`config.mk`:
```
export PLATFORM = asap7
export DESIGN_NAME = usb_pkt_tx
export DESIGN_NICKNAME = d
export VERILOG_FILES = /design/src/rtl/usb_pkt_pkg.sv /design/src/rtl/usb_crc16.sv /design/src/rtl/usb_pkt_tx.sv
export SDC_FILE = /design/constraint.sdc
export NUM_CORES = 1
export LEC_CHECK = 0
export ABC_AREA = 1
export BUFFER_PORTS_ARGS = -buffer_cell BUFx2_ASAP7_75t_R
export CORE_ASPECT_RATIO = 1.5
export CORE_MARGIN = 1.2
export CORE_UTILIZATION = 53
export CORNER = TC
export CTS_CLUSTER_DIAMETER = 50
export CTS_CLUSTER_SIZE = 30
export DETAILED_ROUTE_END_ITERATION = 10
export GPL_TIMING_DRIVEN = 0
export PLACE_DENSITY_LB_ADDON = 0.08
export SETUP_SLACK_MARGIN = 10.0
export SLEW_MARGIN = 20
export SYNTH_ARGS = -nofsm -noshare
export SYNTH_HDL_FRONTEND = slang
export SYNTH_HIERARCHICAL = 1
export SYNTH_MINIMUM_KEEP_SIZE = 0
export SYNTH_SLANG_ARGS = --single-unit
```
`constraint.sdc`:
```
# times in ps, capacitances in fF
create_clock -name clk_60mhz -period 290 [get_ports clk_60mhz]
set_input_delay 14.5 -clock clk_60mhz [delete_from_list [all_inputs] [get_ports clk_60mhz]]
set_output_delay 14.5 -clock clk_60mhz [all_outputs]
set_load 1 [all_outputs]
```
`src/rtl/usb_pkt_pkg.sv`:
```
// usb_pkt_pkg: shared encodings for the USB link-layer packet transmitter.
// PID codes, packet types, CRC constants and tx FSM state encoding.
package usb_pkt_pkg;

  typedef enum logic [1:0] {
    PKT_TOKEN = 2'd0,
    PKT_DATA  = 2'd1,
    PKT_HS    = 2'd2,
    PKT_RSVD  = 2'd3
  } pkt_type_e;

  localparam logic [3:0] PID_OUT   = 4'h1;
  localparam logic [3:0] PID_IN    = 4'h9;
  localparam logic [3:0] PID_SETUP = 4'hD;
  localparam logic [3:0] PID_DATA0 = 4'h3;
  localparam logic [3:0] PID_DATA1 = 4'hB;
  localparam logic [3:0] PID_ACK   = 4'h2;
  localparam logic [3:0] PID_NAK   = 4'hA;
  localparam logic [3:0] PID_STALL = 4'hE;

  localparam logic [4:0]  CRC5_POLY    = 5'h05;
  localparam logic [4:0]  CRC5_INIT    = 5'h1F;
  localparam logic [15:0] CRC16_POLY   = 16'h8005;
  localparam logic [15:0] CRC16_POLY_R = 16'hA001;
  localparam logic [15:0] CRC16_INIT   = 16'hFFFF;

  typedef enum logic [2:0] {
    S_IDLE   = 3'd0,
    S_PID    = 3'd1,
    S_TOK0   = 3'd2,
    S_TOK1   = 3'd3,
    S_DATA   = 3'd4,
    S_CRC_LO = 3'd5,
    S_CRC_HI = 3'd6,
    S_FIN    = 3'd7
  } tx_state_e;

  typedef struct packed {
    pkt_type_e   typ;
    logic [3:0]  pid;
    logic [10:0] tok;
    logic        zlp;
  } tx_req_t;

  // Returns the 5-bit field in wire order: first-sent bit in bit 0.
  function automatic logic [4:0] crc5_field(input logic [10:0] d);
    logic [4:0] c;
    logic       fb;
    c = CRC5_INIT;
    for (int i = 0; i < 11; i++) begin
      fb = c[4] ^ d[i];
      c  = {c[3:0], 1'b0} ^ (fb ? CRC5_POLY : 5'h00);
    end
    c = ~c;
    return {c[0], c[1], c[2], c[3], c[4]};
  endfunction

endpackage

```
`src/rtl/usb_crc16.sv`:
```
// usb_crc16: combinational one-byte CRC16 step, LSB-first data order.
// Register is kept reflected so the complemented value goes out low byte first.
module usb_crc16
  import usb_pkt_pkg::*;
(
  input  logic [15:0] crc_i,
  input  logic [7:0]  data_i,
  output logic [15:0] crc_o
);

  logic [15:0] c;

  always_comb begin
    c = crc_i;
    for (int i = 0; i < 8; i++) begin
      if (c[0] ^ data_i[i]) c = (c >> 1) ^ CRC16_POLY_R;
      else                  c = c >> 1;
    end
    crc_o = c;
  end

endmodule

```
`src/rtl/usb_pkt_tx.sv`:
```
// usb_pkt_tx: token/data/handshake packet assembler feeding UTMI tx.
// Optional payload length limit via USB_PKT_TX_MAXLEN_CHK_EN.
module usb_pkt_tx
  import usb_pkt_pkg::*;
#(
  parameter int w       = 8,
  parameter int MAX_PAY = 1023
) (
  input  logic         clk_60mhz,
  input  logic         rst,
  input  logic         pkt_start,
  input  logic [1:0]   pkt_type,
  input  logic [3:0]   pkt_pid,
  input  logic [10:0]  tok_field,
  input  logic         pkt_zlp,
  input  logic [w-1:0] pay_data,
  input  logic         pay_valid,
  input  logic         pay_last,
  output logic         pay_ready,
  output logic [w-1:0] utmi_data,
  output logic         utmi_tx_valid,
  input  logic         utmi_tx_ready,
  output logic         busy,
  output logic         done,
  output logic         underrun_err
`ifdef USB_PKT_TX_MAXLEN_CHK_EN
  ,output logic        maxlen_err
`endif
);

  if (w != 8 || MAX_PAY < 1 || MAX_PAY > 1023) begin : g_param_chk
    $error("usb_pkt_tx: only w=8 and MAX_PAY in 1..1023");
  end

  tx_state_e   state_q, state_d;
  tx_req_t     req_q, req_d;
  logic [4:0]  crc5_q, crc5_d;
  logic [15:0] crc16_q, crc16_d, crc16_nx;
  logic [15:0] crc16_out;
  logic        xfer;

`ifdef USB_PKT_TX_MAXLEN_CHK_EN
  logic [9:0] cnt_q, cnt_d;
  logic       maxerr_q, maxerr_d;
  assign maxlen_err = maxerr_q;
`endif

  assign xfer      = utmi_tx_valid && utmi_tx_ready;
  assign crc16_out = ~crc16_q;

  usb_crc16 u_crc16 (
    .crc_i  (crc16_q),
    .data_i (pay_data),
    .crc_o  (crc16_nx)
  );

  always_comb begin
    state_d       = state_q;
    req_d         = req_q;
    crc5_d        = crc5_q;
    crc16_d       = crc16_q;
    utmi_tx_valid = 1'b0;
    utmi_data     = '0;
    pay_ready     = 1'b0;
    busy          = (state_q != S_IDLE);
    done          = 1'b0;
    underrun_err  = 1'b0;
`ifdef USB_PKT_TX_MAXLEN_CHK_EN
    cnt_d         = cnt_q;
    maxerr_d      = maxerr_q;
`endif
    unique case (state_q)
      S_IDLE: begin
        if (pkt_start && pkt_type != PKT_RSVD) begin
          req_d.typ = pkt_type_e'(pkt_type);
          req_d.pid = pkt_pid;
          req_d.tok = tok_field;
          req_d.zlp = pkt_zlp;
          crc16_d   = CRC16_INIT;
          state_d   = S_PID;
`ifdef USB_PKT_TX_MAXLEN_CHK_EN
          cnt_d     = '0;
`endif
        end
      end
      S_PID: begin
        utmi_tx_valid = 1'b1;
        utmi_data     = {~req_q.pid, req_q.pid};
        crc5_d        = crc5_field(req_q.tok);
        if (xfer) begin
          case (req_q.typ)
            PKT_TOKEN: state_d = S_TOK0;
            PKT_DATA:  state_d = req_q.zlp ? S_CRC_LO : S_DATA;
            PKT_HS:    state_d = S_FIN;
            default:   state_d = S_IDLE;
          endcase
        end
      end
      S_TOK0: begin
        utmi_tx_valid = 1'b1;
        utmi_data     = req_q.tok[7:0];
        if (xfer) state_d = S_TOK1;
      end
      S_TOK1: begin
        utmi_tx_valid = 1'b1;
        utmi_data     = {crc5_q, req_q.tok[10:8]};
        if (xfer) state_d = S_FIN;
      end
      S_DATA: begin
        utmi_tx_valid = 1'b1;
        utmi_data     = pay_data;
        if (utmi_tx_ready) begin
          if (pay_valid) begin
            pay_ready = 1'b1;
            crc16_d   = crc16_nx;
            if (pay_last) state_d = S_CRC_LO;
`ifdef USB_PKT_TX_MAXLEN_CHK_EN
            cnt_d = cnt_q + 10'd1;
            if (cnt_q == 10'(MAX_PAY) && !pay_last) begin
              underrun_err = 1'b1;
              maxerr_d     = 1'b1;
              state_d      = S_IDLE;
            end
`endif
          end else begin
            underrun_err = 1'b1;
            state_d      = S_IDLE;
          end
        end
      end
      S_CRC_LO: begin
        utmi_tx_valid = 1'b1;
        utmi_data     = crc16_out[7:0];
        if (xfer) state_d = S_CRC_HI;
      end
      S_CRC_HI: begin
        utmi_tx_valid = 1'b1;
        utmi_data     = crc16_out[15:8];
        if (xfer) state_d = S_FIN;
      end
      S_FIN: begin
        done    = 1'b1;
        state_d = S_IDLE;
      end
      default: state_d = S_IDLE;
    endcase
  end

  always_ff @(posedge clk_60mhz or negedge rst) begin
    if (!rst) begin
      state_q  <= S_IDLE;
      req_q    <= '0;
      crc5_q   <= CRC5_INIT;
      crc16_q  <= CRC16_INIT;
`ifdef USB_PKT_TX_MAXLEN_CHK_EN
      cnt_q    <= '0;
      maxerr_q <= 1'b0;
`endif
    end else begin
      state_q  <= state_d;
      req_q    <= req_d;
      crc5_q   <= crc5_d;
      crc16_q  <= crc16_d;
`ifdef USB_PKT_TX_MAXLEN_CHK_EN
      cnt_q    <= cnt_d;
      maxerr_q <= maxerr_d;
`endif
    end
  end

endmodule

```
---- Word level (Yosys, flattened, before mapping) ----
Index checks and enable logic that the tools add are counted.
cells by class
  mux-type cells .......................... 43
  eq/ne operators ......................... 18
  reductions and logical operators ........ 11
  bitwise logic cells ..................... 40
operators by type and width
  operator                                                                number
  16-bit 2-to-1 mux                                                       11
  3-bit 2-to-1 mux                                                        19
  5-bit by 3-bit bitwise XOR with 5-bit output                            10
  8-bit case mux with 6 select lines                                      1
  16-bit case mux with 2 select lines                                     1
  2-bit NOT with 3-bit output                                             8
  3-bit case mux with 7 select lines                                      1
  1-bit bitwise XOR                                                       18
  16-bit NOT                                                              1
  2-bit inequality test (second input constant)                           7
  3-bit equality test (second input constant)                             4
  1-bit 2-to-1 mux                                                        9
  3-bit case mux with 3 select lines                                      1
  7-bit AND reduction                                                     1
  3-bit by 2-bit equality test with 1-bit output (second input constant)  2
  6-bit OR reduction                                                      1
  5-bit NOT                                                               1
  2-bit NOT with 4-bit output                                             1
  4-bit NOT                                                               1
  4-bit AND reduction                                                     1
  3-bit by 1-bit equality test with 1-bit output (second input constant)  1
  3-bit zero test                                                         1
  3-bit inequality test (second input constant)                           1
  3-bit nonzero test                                                      1
  other kinds (8)                                                         9
storage, ports and cells
  bits in registers ....................... 42
  logic and storage cells ................. 119
  input port bits ......................... 32
  output and inout bits ................... 13

---- Longest topological paths before layout ----
  word-level depth ........................ 33
  depth in mapped cells ................... 11
  mapped depth without buffers ............ 11

---- Hierarchy ----
Netlist, hierarchy kept.
by module, submodules not included
  module      area each (µm²)  cells each  times used  sequential area each (µm²)
  usb_pkt_tx  39.847           282         1           15.921
  usb_crc16   6.255            50          1           0.000

---- Worst setup path after synthesis ----
Ideal clock, no wire load.
  kind .................................... flip-flop to flip-flop
  start ................................... reg crc16_q[0]
  end ..................................... reg crc16_q[0]
  path buffers ............................ 0
  clock period less this slack ............ 312.4 ps
  arrival ................................. 284.2 ps
  data required time ...................... 261.8 ps
  path slack .............................. -22.4 ps
  library setup time ...................... 28.2 ps
  cell stages (with the launch flop) ...... 11
  path through ............................ DFFASRHQNx1 -> INVx1 -> XOR2x2 -> XOR2x1 -> XOR2x2 -> NAND2x1 -> NAND3x1 -> AOI21x1 -> NOR2x2 -> INVx1 -> AOI22x1
on the way
  cells in the longest elaborated chain, start to end .. 19
ends and longest elaborated chain
  item                                 line               text
  start: declaration                   usb_pkt_tx.sv:38   logic [15:0] crc16_q, crc16_d, crc16_nx;
  start signal: assignment             usb_pkt_tx.sv:163  crc16_q <= crc16_d;
  1-bit bitwise XOR                    usb_crc16.sv:16    if (c[0] ^ data_i[i]) c = (c >> 1) ^ CRC16_POLY_R;
  16-bit 2-to-1 mux                    usb_crc16.sv:16
  1-bit bitwise XOR                    usb_crc16.sv:16
  16-bit 2-to-1 mux                    usb_crc16.sv:16
  1-bit bitwise XOR                    usb_crc16.sv:16
  16-bit 2-to-1 mux                    usb_crc16.sv:16
  1-bit bitwise XOR                    usb_crc16.sv:16
  16-bit 2-to-1 mux                    usb_crc16.sv:16
  (+4 left out)                        -
  1-bit bitwise XOR                    usb_crc16.sv:16
  16-bit 2-to-1 mux                    usb_crc16.sv:16
  1-bit bitwise XOR                    usb_crc16.sv:16
  16-bit 2-to-1 mux                    usb_crc16.sv:16
  net crc16_nx[0]                      usb_pkt_tx.sv:38
  16-bit 2-to-1 mux                    usb_pkt_tx.sv:113  if (pay_valid) begin
  16-bit 2-to-1 mux                    usb_pkt_tx.sv:112  if (utmi_tx_ready) begin
  16-bit case mux with 2 select lines  usb_pkt_tx.sv:72   unique case (state_q)
The timed path passes the listed nets, and every way through them passes these cells. The select of a mux whose other input is x is not followed.
A chain may end at the register's enable or synchronous reset.

---- Worst setup path in the final report ----
  start ................................... reg crc16_q[1]
  end ..................................... reg crc16_q[15]
on the way
  cells in the longest elaborated chain, start to end .. 19
ends and longest elaborated chain
  item                                          line
  2-bit NOT with 3-bit output (no source line)  -
  16-bit 2-to-1 mux *                           usb_crc16.sv:16
  1-bit bitwise XOR *                           usb_crc16.sv:16
  16-bit 2-to-1 mux *                           usb_crc16.sv:16
  1-bit bitwise XOR *                           usb_crc16.sv:16
  16-bit 2-to-1 mux *                           usb_crc16.sv:16
  1-bit bitwise XOR *                           usb_crc16.sv:16
  16-bit 2-to-1 mux *                           usb_crc16.sv:16
  (+4 left out)                                 -
  1-bit bitwise XOR *                           usb_crc16.sv:16
  16-bit 2-to-1 mux *                           usb_crc16.sv:16
  1-bit bitwise XOR *                           usb_crc16.sv:16
  16-bit 2-to-1 mux *                           usb_crc16.sv:16
  net crc16_nx[15]                              usb_pkt_tx.sv:38
  16-bit 2-to-1 mux *                           usb_pkt_tx.sv:113
  16-bit 2-to-1 mux *                           usb_pkt_tx.sv:112
  16-bit case mux with 2 select lines *         usb_pkt_tx.sv:72
The timed path passes the listed nets; every way through them passes the cells marked *. The select of a mux whose other input is x is not followed.

==> results.toml <==
[run_status]
status = "finished, violations left"
violations = "negative setup slack"

[cells_and_area]
fillCellCount = 438
area.growth.synth_to_final_pct = 38.0
final_cells = 594
register_area_um2 = 15.9
post-route-util_pct = 76.0
antenna_cells = 0
fin_nets = 543
drive_gt1_share_pct = 47.7
multiInputGateArea_um2 = 25.8

[timing]
hold_violations = 0
grt_setup_unrepaired = "yes"
tns_ps = -127
drv_slew = 0
skew_ps = 3.67
min_period_over_period_pct = 106
slew_headroom_pct = 31.7
layout_min_cycle_time_ps = 308
finalSetupViolCount = 12
setup_slack_ps = -17.9
max_freq_ghz = 3.25
tightest_slew_ps = 219

[global_route]
grt_max_degree = 43
grt_pass1_vias = 3450
grt_pass1_wl_mm = 1.67
globalRouteOverflowTotal = 0
track_usage_pct = 9.38

[routing]
drc = 0
via_count = 3518
wl_m4_um = 66
avgRoutedWirePerCell_um = 1.70
drt_iter0_drc = 44
wl_m2_um = 325
wl_m3_um = 585
final_antenna_net_count = 0
highest_layer = "M5"
routed_wl_mm = 1.01
drtPass1Iterations = 3
viasPerCell = 5.92

[synthesis]
synth_area_um2 = 46.1
synth.ff_latch_count = 42
synth_top_cells_by_area = "DFFASRHQNx1 35%, AOI22x1 10%, XOR2x2 8.3%"
synthTopCellsByCount = "63 x INVx1, 42 x DFFASRHQNx1, 36 x NAND2x1"
async_flop_share_pct = 100
yosys.area.top_type_share_pct = 34.5
ys_types = 34
avgSynthCellArea_um2 = 0.139
synth_top_area_cell = "DFFASRHQNx1"
synth_ff_type = "DFFASRHQNx1"
yosys.cell_count.top_type = "INVx1"
yosysWarnings = 33
synth-seq-area-share_pct = 34.5
syn_inst = 332

[clock_network]
insertion_delay_ps = 59
clockBufferDepth = 2
numCtsBuffers = 5
clk_pin_slew_ps = 27
cts_sinks = 42
cts_tree = "done"
clock-root-buffer = "BUFx4"
htree_levels = 2

[power]
ir_drop_mv = 8.37
p_per_area_mw_per_mm2 = 25900
leakage_nw = 53.9

[floorplanning]
die_w_um = 10.0
coreArea_um2 = 83.7
die_h_um = 13.8
io_pins = 45
die_area_um2 = 138
rows = 41
initial_core_util_pct = 55.1

[place]
dp.cells = 499
place_congestion = 0.538
hpwl_um = 719
dpl_worst_slack_ps = -41.8
portBuffers = 44

[worst_setup_path]
startpoint_type = "flop"
crit_path_max_fanout = 4
arrival_ps = 347
required_ps = 329
worstSetupPathType = "flop to flop"
endpoint_kind = "flop"

[job]
maxCapViolCount = 0

[hold_path]
hold_class = "input port to flop"
==> repair_timing <==
item                                    4_1_cts  5_1_grt
hold buffers                                 37        1
setup buffers                                38       10
pin swaps                                    28       34
endpoints found under the setup margin       25       37
hold endpoints to repair                     42        1
resized for setup                            46       18
gates cloned                                  2        0
==> flip-flops by register name (all words and copies together), names as in the netlist <==
signal   flops
state_q      3
crc5_q       5
crc16_q     16
req_q       18
==> placed cells by master, fill, tap and decap left out, types with 13 or more instances in the layout <==
cell,synthesis,final
BUFx3,3,43
XOR2x2,24,24
DFFASRHQNx1,42,42
BUFx6f,2,23
BUFx2,10,80
TIEHIx1,1,42
NAND2x1,36,34
OAI21x1,13,13
OA21x2,24,24
INVx1,63,57
AOI22x1,32,32
==> area by class of cell <==
cell class                 instances  area share (%)
timing repair buffer             132            18.0
clock buffer                       7            1.24
tie                               42            2.89
sequential                        42            25.0
tap                               82            3.76
clock inverter                     1           0.160
buffer                            16            3.44
multi-input combinational        207            40.6
inverter                          65            4.90
==> power breakdown <==
part | internal (mW) | leakage, nW | total [mW] | switching [mW]
clock network | 0.0513 | 1.10 | 0.111 | 0.0600
logic | 0.618 | 44.7 | 1.18 | 0.562
registers | 0.280 | 8.13 | 0.359 | 0.0790
total | 0.949 | 53.9 | 1.65 | 0.701
==> stage by stage <==
| stage | instance area (µm²) | total power [mW] | hold WS (ps) |
|---|---|---|---|
| 6_report | 63.6 | 1.65 | 8.42 |
| 4_1_cts | 62.0 | 1.61 | 3.99 |
| 3_5_place_dp | 53.5 | 1.34 | 41.8 |
| 2_1_floorplan | 47.9 | 1.20 | -12.2 |
| 5_1_grt | 63.6 | 1.71 | 6.51 |
| 3_3_place_gp | 53.5 | 1.33 | 41.6 |
==> cells by family after synthesis <==
logic type,after synthesis,synth area share (%)
compound gates,89,24.1
buf+inv,82,10.2
simple gates,78,17.1
flops,42,34.5
xor+xnor,39,13.8
fa+ha+maj,1,0.285
other cells,1,0.0949
==> metal layers <==
| layer | vias up | GRT usage, % |
|---|---|---|
| M1 | 1361 | - |
| M2 | 1960 | 18.4 |
| M3 | 166 | 21.8 |
| M4 | 31 | 1.95 |
| M5 | 0 | 2.76 |
| M6 | 0 | 0 |
| M7 | - | 0 |
==> final timing paths <==
check | startpoint | to | slack, ps | depth (start not counted)
max in group asynchronous | rst | crc16_q[8]$_DFFE_PN1P_ | 183 | 2
worst max register to register | crc16_q[1]$_DFFE_PN1P_ | crc16_q[15]$_DFFE_PN1P_ | -18 | 10
min in group asynchronous | rst | req_q[7]$_DFFE_PN0P_ | 9 | 2
worst min-delay path | tok_field[3] | req_q[4]$_DFFE_PN0P_ | 8 | 4
worst max-delay path | crc16_q[1]$_DFFE_PN1P_ | crc16_q[15]$_DFFE_PN1P_ | -18 | 10
worst min register to register | crc16_q[8]$_DFFE_PN1P_ | crc16_q[8]$_DFFE_PN1P_ | 57 | 1
==> worst max-delay path, cell delays in order (launching register included) <==
cell	delay [ps]
DFFASRHQNx1	69
INVx1	18
XOR2x2	45
XOR2x1	28
XOR2x2	36
NAND2x2	20
NAND3x1	16
BUFx3	22
NAND2x1	9
INVx1	10
AOI22x1	15
Note: power is estimated with default switching activity, not from simulation.
